[src/rtl/pipe_stage_elastic_pkg.sv]
// Shared pipeline definitions: control bit indices, data field layout
// and the occupancy encoding used by the elastic stage register.
package pipe_pkg;

    localparam int CTRL_W_DEF    = 5;
    localparam int DATA_W_DEF    = 128;

    localparam int CTRL_MEMWR    = 0;
    localparam int CTRL_BRANCH   = 1;
    localparam int CTRL_JUMP     = 2;
    localparam int CTRL_MEMTOREG = 3;
    localparam int CTRL_REGWR    = 4;

    localparam int FLD_W         = 32;
    localparam int OFF_BUSB      = 0;
    localparam int OFF_ALUOUT    = 32;
    localparam int OFF_TARGET    = 64;
    localparam int OFF_RD        = 96;

    typedef enum logic [1:0] {
        ST_EMPTY = 2'd0,
        ST_ONE   = 2'd1,
        ST_FULL  = 2'd2
    } occ_t;

    // The skid entry is only ever valid while main is valid
    function automatic occ_t occ_of(input logic mv, input logic sv);
        if (sv)
            return ST_FULL;
        else if (mv)
            return ST_ONE;
        else
            return ST_EMPTY;
    endfunction

endpackage

[src/rtl/pipe_stage_elastic_entry.sv]
// One pipeline slot: valid, control and data registers.
// Priority is flush over load over drop; flush leaves data untouched.
module pipe_entry
    import pipe_pkg::*;
#(
    parameter int CTRL_W = CTRL_W_DEF,
    parameter int DATA_W = DATA_W_DEF
)(
    input  logic              CLK,
    input  logic              Resetn,
    input  logic              i_load,
    input  logic              i_drop,
    input  logic              i_flush,
    input  logic [CTRL_W-1:0] i_ctrl,
    input  logic [DATA_W-1:0] i_data,
    output logic              o_valid,
    output logic [CTRL_W-1:0] o_ctrl,
    output logic [DATA_W-1:0] o_data
);

    logic              r_valid;
    logic [CTRL_W-1:0] r_ctrl;
    logic [DATA_W-1:0] r_data;

    always_ff @(negedge CLK or negedge Resetn) begin
        if (!Resetn) begin
            r_valid <= 1'b0;
            r_ctrl  <= '0;
        end else if (i_flush) begin
            r_valid <= 1'b0;
            r_ctrl  <= '0;
        end else if (i_load) begin
            r_valid <= 1'b1;
            r_ctrl  <= i_ctrl;
        end else if (i_drop) begin
            r_valid <= 1'b0;
        end
    end

    always_ff @(negedge CLK or negedge Resetn) begin
        if (!Resetn)
            r_data <= '0;
        else if (i_load && !i_flush)
            r_data <= i_data;
    end

    assign o_valid = r_valid;
    assign o_ctrl  = r_ctrl;
    assign o_data  = r_data;

endmodule

[src/rtl/pipe_stage_elastic.sv]
// Elastic pipeline stage register with valid/ready handshake, flush,
// optional two-entry skid buffer and a saturating bubble counter.
module pipe_stage_elastic
    import pipe_pkg::*;
#(
    parameter int CTRL_W = CTRL_W_DEF,
    parameter int DATA_W = DATA_W_DEF,
    parameter int SKID   = 1,
    parameter int CNT_W  = 16
)(
    input  logic              CLK,
    input  logic              Resetn,
    input  logic              in_valid,
    output logic              in_ready,
    input  logic [CTRL_W-1:0] in_ctrl,
    input  logic [DATA_W-1:0] in_data,
    input  logic              flush,
    output logic              out_valid,
    input  logic              out_ready,
    output logic [CTRL_W-1:0] out_ctrl,
    output logic [DATA_W-1:0] out_data,
    output logic [CNT_W-1:0]  bubble_cnt
);

    logic              w_accept;
    logic              w_retire;
    logic              w_main_v;
    logic [CTRL_W-1:0] w_main_ctrl;
    logic [DATA_W-1:0] w_main_data;
    logic [CNT_W-1:0]  r_bubble;

    assign w_accept = in_valid & in_ready;
    assign w_retire = out_valid & out_ready;

    generate
        if (SKID != 0) begin : g_skid
            logic              w_skid_v;
            logic [CTRL_W-1:0] w_skid_ctrl;
            logic [DATA_W-1:0] w_skid_data;
            logic              w_main_load;
            logic              w_main_drop;
            logic              w_from_skid;
            logic              w_skid_load;
            logic              w_skid_drop;
            occ_t              w_occ;

            assign w_occ = occ_of(w_main_v, w_skid_v);

            always_comb begin
                w_main_load = 1'b0;
                w_main_drop = 1'b0;
                w_from_skid = 1'b0;
                w_skid_load = 1'b0;
                w_skid_drop = 1'b0;
                unique case (w_occ)
                    ST_EMPTY: begin
                        w_main_load = w_accept;
                    end
                    ST_ONE: begin
                        if (w_retire) begin
                            w_main_load = w_accept;
                            w_main_drop = !w_accept;
                        end else begin
                            w_skid_load = w_accept;
                        end
                    end
                    ST_FULL: begin
                        w_main_load = w_retire;
                        w_from_skid = w_retire;
                        w_skid_drop = w_retire;
                    end
                    default: begin
                        w_main_load = 1'b0;
                    end
                endcase
            end

            pipe_entry #(
                .CTRL_W (CTRL_W),
                .DATA_W (DATA_W)
            ) u_main (
                .CLK     (CLK),
                .Resetn  (Resetn),
                .i_load  (w_main_load),
                .i_drop  (w_main_drop),
                .i_flush (flush),
                .i_ctrl  (w_from_skid ? w_skid_ctrl : in_ctrl),
                .i_data  (w_from_skid ? w_skid_data : in_data),
                .o_valid (w_main_v),
                .o_ctrl  (w_main_ctrl),
                .o_data  (w_main_data)
            );

            pipe_entry #(
                .CTRL_W (CTRL_W),
                .DATA_W (DATA_W)
            ) u_skid (
                .CLK     (CLK),
                .Resetn  (Resetn),
                .i_load  (w_skid_load),
                .i_drop  (w_skid_drop),
                .i_flush (flush),
                .i_ctrl  (in_ctrl),
                .i_data  (in_data),
                .o_valid (w_skid_v),
                .o_ctrl  (w_skid_ctrl),
                .o_data  (w_skid_data)
            );

            // Registered ready: never a combinational path from out_ready
            assign in_ready = !w_skid_v;
        end else begin : g_single
            assign in_ready = !w_main_v | out_ready;

            pipe_entry #(
                .CTRL_W (CTRL_W),
                .DATA_W (DATA_W)
            ) u_main (
                .CLK     (CLK),
                .Resetn  (Resetn),
                .i_load  (w_accept),
                .i_drop  (w_retire),
                .i_flush (flush),
                .i_ctrl  (in_ctrl),
                .i_data  (in_data),
                .o_valid (w_main_v),
                .o_ctrl  (w_main_ctrl),
                .o_data  (w_main_data)
            );
        end
    endgenerate

    always_ff @(negedge CLK or negedge Resetn) begin
        if (!Resetn)
            r_bubble <= '0;
        else if (!out_valid && (r_bubble != '1))
            r_bubble <= r_bubble + CNT_W'(1);
    end

    assign out_valid  = w_main_v;
    assign out_ctrl   = w_main_ctrl & {CTRL_W{w_main_v}};
    assign out_data   = w_main_data;
    assign bubble_cnt = r_bubble;

endmodule

[config.mk]
export PLATFORM = ihp-sg13g2
export DESIGN_NAME = pipe_stage_elastic
export DESIGN_NICKNAME = d
export VERILOG_FILES = /design/src/rtl/pipe_stage_elastic_pkg.sv /design/src/rtl/pipe_stage_elastic_entry.sv /design/src/rtl/pipe_stage_elastic.sv
export SDC_FILE = /design/constraint.sdc
export NUM_CORES = 1
export LEC_CHECK = 0
export BUFFER_PORTS_ARGS = -buffer_cell sg13g2_buf_2
export CAP_MARGIN = 0
export CORE_MARGIN = 17
export CORE_UTILIZATION = 47
export CTS_CLUSTER_SIZE = 5
export DETAILED_ROUTE_END_ITERATION = 6
export PLACE_DENSITY = 0.75
export SETUP_SLACK_MARGIN = 0.15
export SLEW_MARGIN = 20
export SYNTH_ARGS = -nofsm -noshare
export SYNTH_HDL_FRONTEND = slang
export SYNTH_SLANG_ARGS = --single-unit
[constraint.sdc]
create_clock -name CLK -period 1 [get_ports CLK]
set_input_delay 0.2 -clock CLK [delete_from_list [all_inputs] [get_ports CLK]]
set_output_delay 0.2 -clock CLK [all_outputs]
set_load 0.01 [all_outputs]
==> results of run 1 <==
==> final timing paths <==
check / from / endpoint / slack (ns)
worst max-delay path: g_skid.u_main.o_valid / out_ctrl[0] / -0.64
worst min-delay path: g_skid.u_skid.o_data[122] / g_skid.u_skid.o_data[122] / 0.32
worst max register to register: g_skid.u_main.o_valid / g_skid.u_main.o_data[17] / -0.51
worst min register to register: g_skid.u_skid.o_data[122] / g_skid.u_skid.o_data[122] / 0.32
max in group asynchronous: Resetn / g_skid.u_main.o_ctrl[0] / 0.18
min in group asynchronous: Resetn / g_skid.u_main.o_data[86] / 0.62
==> cells by family (layout without fill, tap and decap cells) <==
group / count (synthesis) / after routing / synth area share
XOR/XNOR: 3 / 3 / 0.00191
AO/OA/AOI/OAI: 25 / 25 / 0.0110
flip-flops: 284 / 284 / 0.609
multiplexers: 394 / 394 / 0.313
AND/OR/NAND/NOR: 55 / 55 / 0.0235
buffers and inverters: 69 / 1165 / 0.0413
==> metal layers <==
metal   GRT usage  vias up
Metal1          -     5424
Metal3      0.169      757
Metal2      0.379     6169
Metal5          0        -
Metal4     0.0108        8
==> power groups by stage <==
stage / Sequential, mW / Combinational, mW / Clock (mW)
2_1_floorplan: 20.1 / 2.10 / 1.22
3_5_place_dp: 20.2 / 4.39 / 1.22
6_report: 20.5 / 7.55 / 20.3
4_1_cts: 20.2 / 6.42 / 18.9
3_3_place_gp: 20.1 / 4.24 / 1.22
5_1_grt: 20.6 / 7.90 / 21.2
==> final cells by class <==
cell class / instances / area, µm² / area share
sequential: 284 / 14200 / 0.355
timing repair buffer: 782 / 12400 / 0.311
multi-input combinational: 477 / 8030 / 0.201
clock buffer: 81 / 3650 / 0.0915
clock inverter: 285 / 1550 / 0.0388
inverter: 17 / 112 / 0.00282
==> cells in the mapped netlist <==
cell	count
mux2_1	393
dfrbpq_1	284
buf_4	23
buf_8	18
inv_1	18
a21oi_1	11
a22oi_1	11
nand3_1	10
buf_2	8
and2_1	7
nand2_1	6
nand2b_1	6
nor2b_1	6
nor2_1	5
nand4_1	4
buf_1	2
nand3b_1	2
nor3_1	2
nor4_2	2
o21ai_1	2
xnor2_1	2
a221oi_1	1
and3_1	1
and4_1	1
mux2_2	1
nand2_2	1
nor3_2	1
or2_1	1
xor2_1	1
==> placed cells by master (no fill, tap or decap), types with 4 or more instances in the layout <==
master,count
a22oi_1,11
nor2b_1,4
nand2b_1,6
buf_8,203
buf_1,299
buf_2,191
nand4_1,4
nand3_1,10
nor2_1,4
mux2_1,393
buf_4,11
and2_1,5
dfrbpq_2,146
nand2_1,4
buf_16,159
inv_1,299
a21oi_1,9
dfrbpq_1,138
==> registers in the layout (all words and copies together) (netlist names) <==
| signal | flops |
|---|---|
| bubble_cnt | 16 |
| g_skid.u_main.o_ctrl | 5 |
| g_skid.u_main.o_data | 128 |
| g_skid.u_main.o_valid | 1 |
| g_skid.u_skid.o_ctrl | 5 |
| g_skid.u_skid.o_data | 128 |
| g_skid.u_skid.o_valid | 1 |
==> repair_timing <==
action / in CTS / in global routing
endpoints found under the setup margin: 618 / 453
gates resized for setup: 249 / 101
pin swaps: 14 / 20
setup buffers: 131 / 63
==> worst register-to-register path, delay by kind of cell (launching register included) <==
family,cells,stage delay [ns]
and+or+nand+nor,1,0.21
buffers and inverters,7,0.65
DFF,1,0.23
muxes,2,0.31
==> stage by stage <==
stage               TNS, ns  cell area, µm²  instances  total power [mW]  setup slack, ns
floorplan           -113.45           23600        830              23.4           -0.444
global placement    -259.62           28900       1365              25.6           -0.757
detailed placement  -265.52           28900       1367              25.8           -0.977
CTS                 -126.06           38500       1863              45.5           -0.636
global route        -200.80           39900       1926              49.7           -0.701
finish              -173.32           39900       1926              48.3           -0.635
==> impl_metrics.toml, run 1 <==
[sta]
rsz0062_at_grt = "true"
slew-limit-headroom = 0.892
maxSlewViolCount = 0
setup-violations-final = 433
worstMarginPinSlew_ns = 0.272
drv_fanout = 1
finalHoldViolations = 0
skew_ns = 0.0480
postLayoutSetupSlackWorst_ns = -0.635
hold_ws_ns = 0.317

[synthesis]
synth.ff_latch_count = 284
synth.distinct_cells = 29
syn-cell-area_um2 = 22800
synth.avg_cell_area_um2 = 27.5
synthTopCellsByArea = "dfrbpq_1 61%, mux2_1 31%, buf_8 1.9%, buf_4 1.5%, a22oi_1 0.52%"
ys_warn_count = 1
syn_inst = 830
ys_seq_area_frac = 0.609
synth_fp_nets = 968
synth_top_area_share = 0.609
synth_area_leader_cell = "dfrbpq_1"

[power]
power.share.combinational = 0.156
clkPwrFrac = 0.420
netSwitchingFraction = 0.243
power.density_nw_per_um2 = 1210
p_leak_nw = 1060
seqPwrFrac = 0.424
p_int_mw = 36.6
power_switching_mw = 11.8
ir_drop_uv = 13700

[global_routing]
grt_pass1_vias = 11700
grt_usage = 0.134
antenna_found_initial = 0
grt_pass1_wl_um = 98200
grt_start_max_net_pins = 17
grt.overflow.total = 0

[worst_setup_path]
cp-start-kind = "flip-flop"
worst_ep_arrival_time_ns = 1.44
path_depth = 3
critPathTopFamily = "flip-flops"
cp_slowest_cell = "dfrbpq_2"
cp_cell_sequence = "buf_1, and2_1, buf_2"
required_ns = 0.80
end_kind = "primary output"
worst-path-buf-inv = 2
critical_path_class = "flip-flop to primary output"
cp_slowest_stage_delay_ns = 0.23
r2r_cells = 10
cp_max_fo = 6

[cells_and_area]
final_util = 0.843
diodes = 0
drive_gt1_frac = 0.379
nFillCells = 1182
syn2layout_area_growth_pct = 74.8
nets = 2058

[floorplan]
placeableCoreArea_um2 = 47400
n_tap_cell = 0
ios = 289
start_util = 0.482
chipHeight_um = 254
die_w_um = 254
dieArea_um2 = 64700
rows = 57

[cts]
clock_latency_ns = 0.45
cts_num_sinks = 284
cts_inserted_buffers = 74
cts_root_buffer = "buf_8"
clk_pin_slew_ns = 0.04
clockBufferDepth = 3
cts_tree = "built"
hold_buffers = 0
h-tree-depth = 4

[placed_design]
place_congestion = 0.562
port_buffers = 288
place_hpwl_um = 35200

[detailed_routing]
wl_metal3_um = 27700
dr_wl_metal4_um = 7010
vias = 12400
post_drt_wl_per_cell_um = 41.0
wirelength_um = 78900
wl_metal2_um = 44200
drcViolationCount = 0
highest-signal-layer = "Metal5"
drtIter0Drc = 1432
viasPerCell = 6.42
ant_nets = 0
drt_pass1_iterations = 6

[run]
cap_violations = 0

[outcome]
violations = "fanout limit, setup timing"
status = "finished, violations left"

[worst_hold_path]
worstHoldPathCells = 1
hp-class = "flip-flop to flip-flop"
(Power assumes the default switching activity.)
==> inputs of run 2 (changes only) <==
- PLACE_DENSITY: 0.75 -> 0.72
- clock period: 1 -> 2.12 ns (I/O delays scaled with it)
==> run 2 against run 1 <==
The flow still finishes with violations (fanout limit, setup timing). Worst hold slack got worse by 0.0035 ns. Clock skew fell by 0.013 ns. Via count fell by 17%. Wire length fell by 24%. Largest power group unchanged.
==> impl_metrics.toml, run 2 (synthesis gave the netlist of run 1 again) <==
[outcome]
status = "finished, violations left"
violations = "fanout limit, setup timing"

[cts]
cts_num_sinks = 284
h-tree-depth = 4
clockBufferDepth = 3
clock_latency_ns = 0.43
cts_root_buffer = "buf_8"
cts_tree = "built"
clk_pin_slew_ns = 0.03
cts_inserted_buffers = 74

[cells_and_area]
fin_area_um2 = 37400
final_common_cell = "mux2_1"
final_cell_mix = "393 x mux2_1, 300 x inv_1, 205 x buf_2"
syn2layout_area_growth_pct = 63.7
drive_gt1_frac = 0.358
nFillCells = 1430
diodes = 0
final_util = 0.789
nets = 1905

[worst_setup_path]
cp_slowest_cell = "dfrbpq_2"
cp_slowest_stage_delay_ns = 0.22
cp_cell_sequence = "and2_2, buf_2"
worst_ep_arrival_time_ns = 1.91
required_ns = 1.70
critical_path_class = "flip-flop to primary output"
cp-start-kind = "flip-flop"
end_kind = "primary output"
worst-path-buf-inv = 1
cp_max_fo = 7
critPathTopFamily = "flip-flops"

[sta]
rsz0062_at_grt = "true"
maxSlewViolCount = 0
worstMarginPinSlew_ns = 0.378
skew_ns = 0.0346
drv_fanout = 1
postLayoutSetupSlackWorst_ns = -0.217
setup-violations-final = 151
slew-limit-headroom = 0.849
tns_ns = -8.01
finalHoldViolations = 0

[global_routing]
grt_usage = 0.108
grt_pass1_vias = 10400
antenna_found_initial = 0
grt_pass1_wl_um = 80800
grt.overflow.total = 0
grt_start_max_net_pins = 17

[floorplan]
ios = 289
rows = 57
n_tap_cell = 0
die_w_um = 254
start_util = 0.482
chipHeight_um = 254
dieArea_um2 = 64700
placeableCoreArea_um2 = 47400

[detailed_routing]
wirelength_um = 59800
wl_metal2_um = 35100
wl_metal3_um = 22300
ant_nets = 0
post_drt_wl_per_cell_um = 33.7
dr_wl_metal4_um = 2310
viasPerCell = 5.81
vias = 10300
drtIter0Drc = 630
drt_pass1_iterations = 5
drcViolationCount = 0

[placed_design]
place_congestion = 0.558
place_hpwl_um = 33700
port_buffers = 288
placed_area_um2 = 27500

[worst_hold_path]
hp-class = "flip-flop to flip-flop"

[power]
power.density_nw_per_um2 = 577
ir_drop_uv = 7320
p_leak_nw = 1140

[run]
cap_violations = 0
[run 2: cell count changes in the layout (fill, tap and decap cells not counted), sizes merged]
cell,before,now
buf,863,710
[run 2: worst paths after layout]
| check | from | end | slack, ns | cells past startpoint |
|---|---|---|---|---|
| max in group asynchronous | Resetn | g_skid.u_skid.o_data[62] | 0.40 | 5 |
| min in group asynchronous | Resetn | g_skid.u_skid.o_data[27] | 1.41 | 2 |
| min reg2reg | g_skid.u_main.o_data[104] | g_skid.u_main.o_data[104] | 0.31 | 1 |
| max | g_skid.u_main.o_valid | out_ctrl[2] | -0.22 | 2 |
| min | g_skid.u_main.o_data[104] | g_skid.u_main.o_data[104] | 0.31 | 1 |
| max reg2reg | g_skid.u_main.o_valid | bubble_cnt[6] | 0.44 | 6 |
[run 2: stage by stage]
step / setup WS (ns) / instances / hold WS (ns) / total power [mW]
2_1_floorplan: -0.108 / 830 / 0.292 / 10.9
3_3_place_gp: -0.342 / 1221 / 0.292 / 11.9
3_5_place_dp: -0.625 / 1224 / 0.302 / 11.9
4_1_cts: -0.249 / 1714 / 0.316 / 20.8
5_1_grt: -0.302 / 1773 / 0.324 / 22.3
6_report: -0.217 / 1773 / 0.314 / 21.6
[run 2: area by class of cell]
class / count / area [µm²] / share of cell area
multi-input cells: 477 / 8000 / 0.214
clock inverters: 285 / 1550 / 0.0415
inverters: 17 / 99.8 / 0.00267
flip-flops and latches: 284 / 14100 / 0.377
repair buffers: 629 / 9980 / 0.267
clock buffers: 81 / 3650 / 0.0977
[run 2: repair_timing]
action,CTS,global route
endpoints found under the setup margin,379,352
pin swaps,5,6
hold buffers,0,0
gates resized for setup,190,130
setup buffers,126,59
[run 2: worst register-to-register path, stage by stage, from the launching register on]
cell and delay [ns]:
dfrbpq_2 0.21, buf_1 0.12, buf_1 0.17, nand3b_1 0.33
nor3_1 0.34, and2_1 0.20, mux2_2 0.19
[run 2: layer usage]
metal,share of wire,global-route usage,vias to the layer above
Metal2,0.59,0.294,4837
Metal3,0.37,0.152,339
Metal4,0.039,0.00174,0
Metal1,-,-,5132
Metal5,0,0,-
[run 2: report_power, final]
part	total (mW)	internal (mW)	switching (mW)
Clock	9.05	5.93	3.12
Combinational	3.01	1.98	1.03
Sequential	9.52	8.95	0.566
Total	21.6	16.9	4.72
==> inputs of run 3 (changes only) <==
- ABC_AREA: not set -> 1
- CORE_MARGIN: 17 -> not set
==> run 3 against run 2 <==
The flow still finishes with violations (fanout limit, setup timing). First-iteration DRC count grew to 2.9 times the previous value. Non-clock buffer count increased by 169. Clock skew grew 0.0082 ns. Global-route usage grew 3.0 points. Utilization is 12 points higher. Wire length grew 55%.
==> impl_metrics.toml, run 3 <==
[placed_design]
place_congestion = 0.551
place_hpwl_um = 38400
placed_area_um2 = 29000
port_buffers = 288
place_ws_ns = -0.479

[cts]
clk_pin_slew_ns = 0.03
cts_tree = "built"
cts_root_buffer = "buf_8"
h-tree-depth = 4
cts_num_sinks = 284
clock_latency_ns = 0.44
hold_buffers = 0
clockBufferDepth = 3
cts_inserted_buffers = 74

[floorplan]
start_util = 0.475
die_w_um = 256
dieArea_um2 = 65600
ios = 289
rows = 58
chipHeight_um = 256
placeableCoreArea_um2 = 48300
n_tap_cell = 0

[power]
p_leak_nw = 968
power.total_mw = 22.0
ir_drop_uv = 11500
power.density_nw_per_um2 = 498

[worst_setup_path]
cp_cell_sequence = "buf_2, nand2_2, inv_2, buf_8"
critical_path_class = "flip-flop to primary output"
end_kind = "primary output"
ff2ff_setup_slack_ns = -0.03
cp_slowest_stage_delay_ns = 0.23
r2r_start = "bubble_cnt[0]"
r2r_cells = 15
worst_ep_arrival_time_ns = 1.98
cp_slowest_cell = "dfrbpq_2"
required_ns = 1.70
cp-start-kind = "flip-flop"
r2r_end = "bubble_cnt[12]"
cp_max_fo = 6

[detailed_routing]
ant_nets = 0
wirelength_um = 92400
drt_pass1_iterations = 5
vias = 16200
viasPerCell = 6.48
drtIter0Drc = 1801
post_drt_wl_per_cell_um = 37.0
drcViolationCount = 0

[outcome]
violations = "fanout limit, setup timing"
status = "finished, violations left"

[synthesis]
synth_ff_type = "dfrbpq_1"
synth_fp_nets = 1568
synth_top_area_share = 0.606
synth.ff_latch_count = 284
synth.distinct_cells = 20
ys_warn_count = 1
synth.avg_cell_area_um2 = 16.1
synth_area_leader_cell = "dfrbpq_1"
ys_seq_area_frac = 0.606
synthMostInstantiatedCell = "dfrbpq_1"
syn_inst = 1430
ys_top_cells_by_count = "284 x dfrbpq_1, 262 x a21oi_1, 262 x nor2_1"
syn-cell-area_um2 = 23000
synthTopCellsByArea = "dfrbpq_1 61%, a21oi_1 10%, nor2_1 8.3%, o21ai_1 5.8%, nand2_1 5.1%"

[sta]
drv_fanout = 1
rsz0062_at_grt = "true"
skew_ns = 0.0428
setup-violations-final = 167
finalHoldViolations = 0
maxSlewViolCount = 0
hold_ws_ns = 0.301
slew-limit-headroom = 0.893
worstMarginPinSlew_ns = 0.268
postLayoutSetupSlackWorst_ns = -0.283

[global_routing]
grt.overflow.total = 0
grt_usage = 0.138
grt_start_max_net_pins = 17
use_metal4 = 0.0108
antenna_found_initial = 0
grt.metal2_usage = 0.374
use_metal3 = 0.189
busiest_layer = "Metal2"
grt_pass1_wl_um = 106000
grt_pass1_vias = 14200

[cells_and_area]
nets = 2630
drive_gt1_frac = 0.482
final_cell_mix = "433 x inv_1, 232 x buf_1, 223 x buf_2"
nFillCells = 883
final_common_cell = "inv_1"
final_util = 0.913
fin_area_um2 = 44100
diodes = 0
syn2layout_area_growth_pct = 92.1

[worst_hold_path]
hold_path_end = "g_skid.u_skid.o_ctrl[4]"
hold_start = "g_skid.u_skid.o_ctrl[4]"
worstHoldPathCells = 2
hp-class = "flip-flop to flip-flop"

[run]
cap_violations = 0
run 3: changes by cell type in the layout (fill, tap and decap cells not counted), moves of 95 or more:
| cell | previous run | this run |
|---|---|---|
| a21oi_2 | 0 | 190 |
| nor2_2 | 0 | 166 |
| mux2_1 | 393 | 0 |
| nand2_1 | 6 | 101 |
| inv_1 | 300 | 433 |
| o21ai_1 | 2 | 148 |
run 3: logic make-up after synthesis:
family / synth area share
and+or+nand+nor: 0.158
AOI/OAI and AO/OA: 0.162
DFF: 0.606
buffers and inverters: 0.0700
xor gates and xnor gates: 0.00442
run 3: how the worst max path moves through the flow:
stage,start,end,depth (start not counted),slack [ns]
4_1_cts,g_skid.u_main.o_valid,out_ctrl[2],4,-0.26
5_1_grt,g_skid.u_main.o_valid,out_ctrl[2],4,-0.33
6_report,g_skid.u_main.o_valid,out_ctrl[2],4,-0.28
2_1_floorplan,out_ready,g_skid.u_main.o_data[10],8,-0.13
3_5_place_dp,out_ready,g_skid.u_main.o_data[107],11,-0.48
3_3_place_gp,in_valid,g_skid.u_skid.o_data[2],9,-0.37
run 3: timing repair:
action,in CTS,in global routing
setup endpoints to repair,412,430
gates resized for setup,509,420
setup buffers,153,93
pin swaps,54,84
run 3: cell type report:
class	count	area, µm²	share of cell area
Clock inverter	285	1550	0.0352
Multi-Input combinational cell	894	9310	0.211
Clock buffer	81	3650	0.0828
Inverter	156	885	0.0201
Sequential cell	284	14100	0.320
Timing Repair Buffer	798	14600	0.331
run 3: power breakdown:
group,internal (mW),switching [mW],total (mW)
registers,8.47,0.462,8.93
logic,1.85,1.62,3.47
clock network,5.94,3.62,9.57
total,16.3,5.70,22.0
run 3: routing by layer:
layer   vias to the layer above  wire length, µm
Metal3                     1437            33100
Metal2                     7742            46700
Metal5                        -               69
Metal1                     6980                -
Metal4                       25            12500
run 3: metrics by stage:
stage	instances	setup TNS, ns
5_1_grt	2498	-16.76
3_3_place_gp	1885	-84.42
4_1_cts	2405	-9.07
6_report	2498	-9.60
3_5_place_dp	1887	-91.02
2_1_floorplan	1430	-29.09
run 3: critical path, delay by kind of cell (launching register included):
kind | cells | cell delay (ns)
simple gates | 1 | 0.06
flops | 1 | 0.23
buf+inv | 3 | 0.23
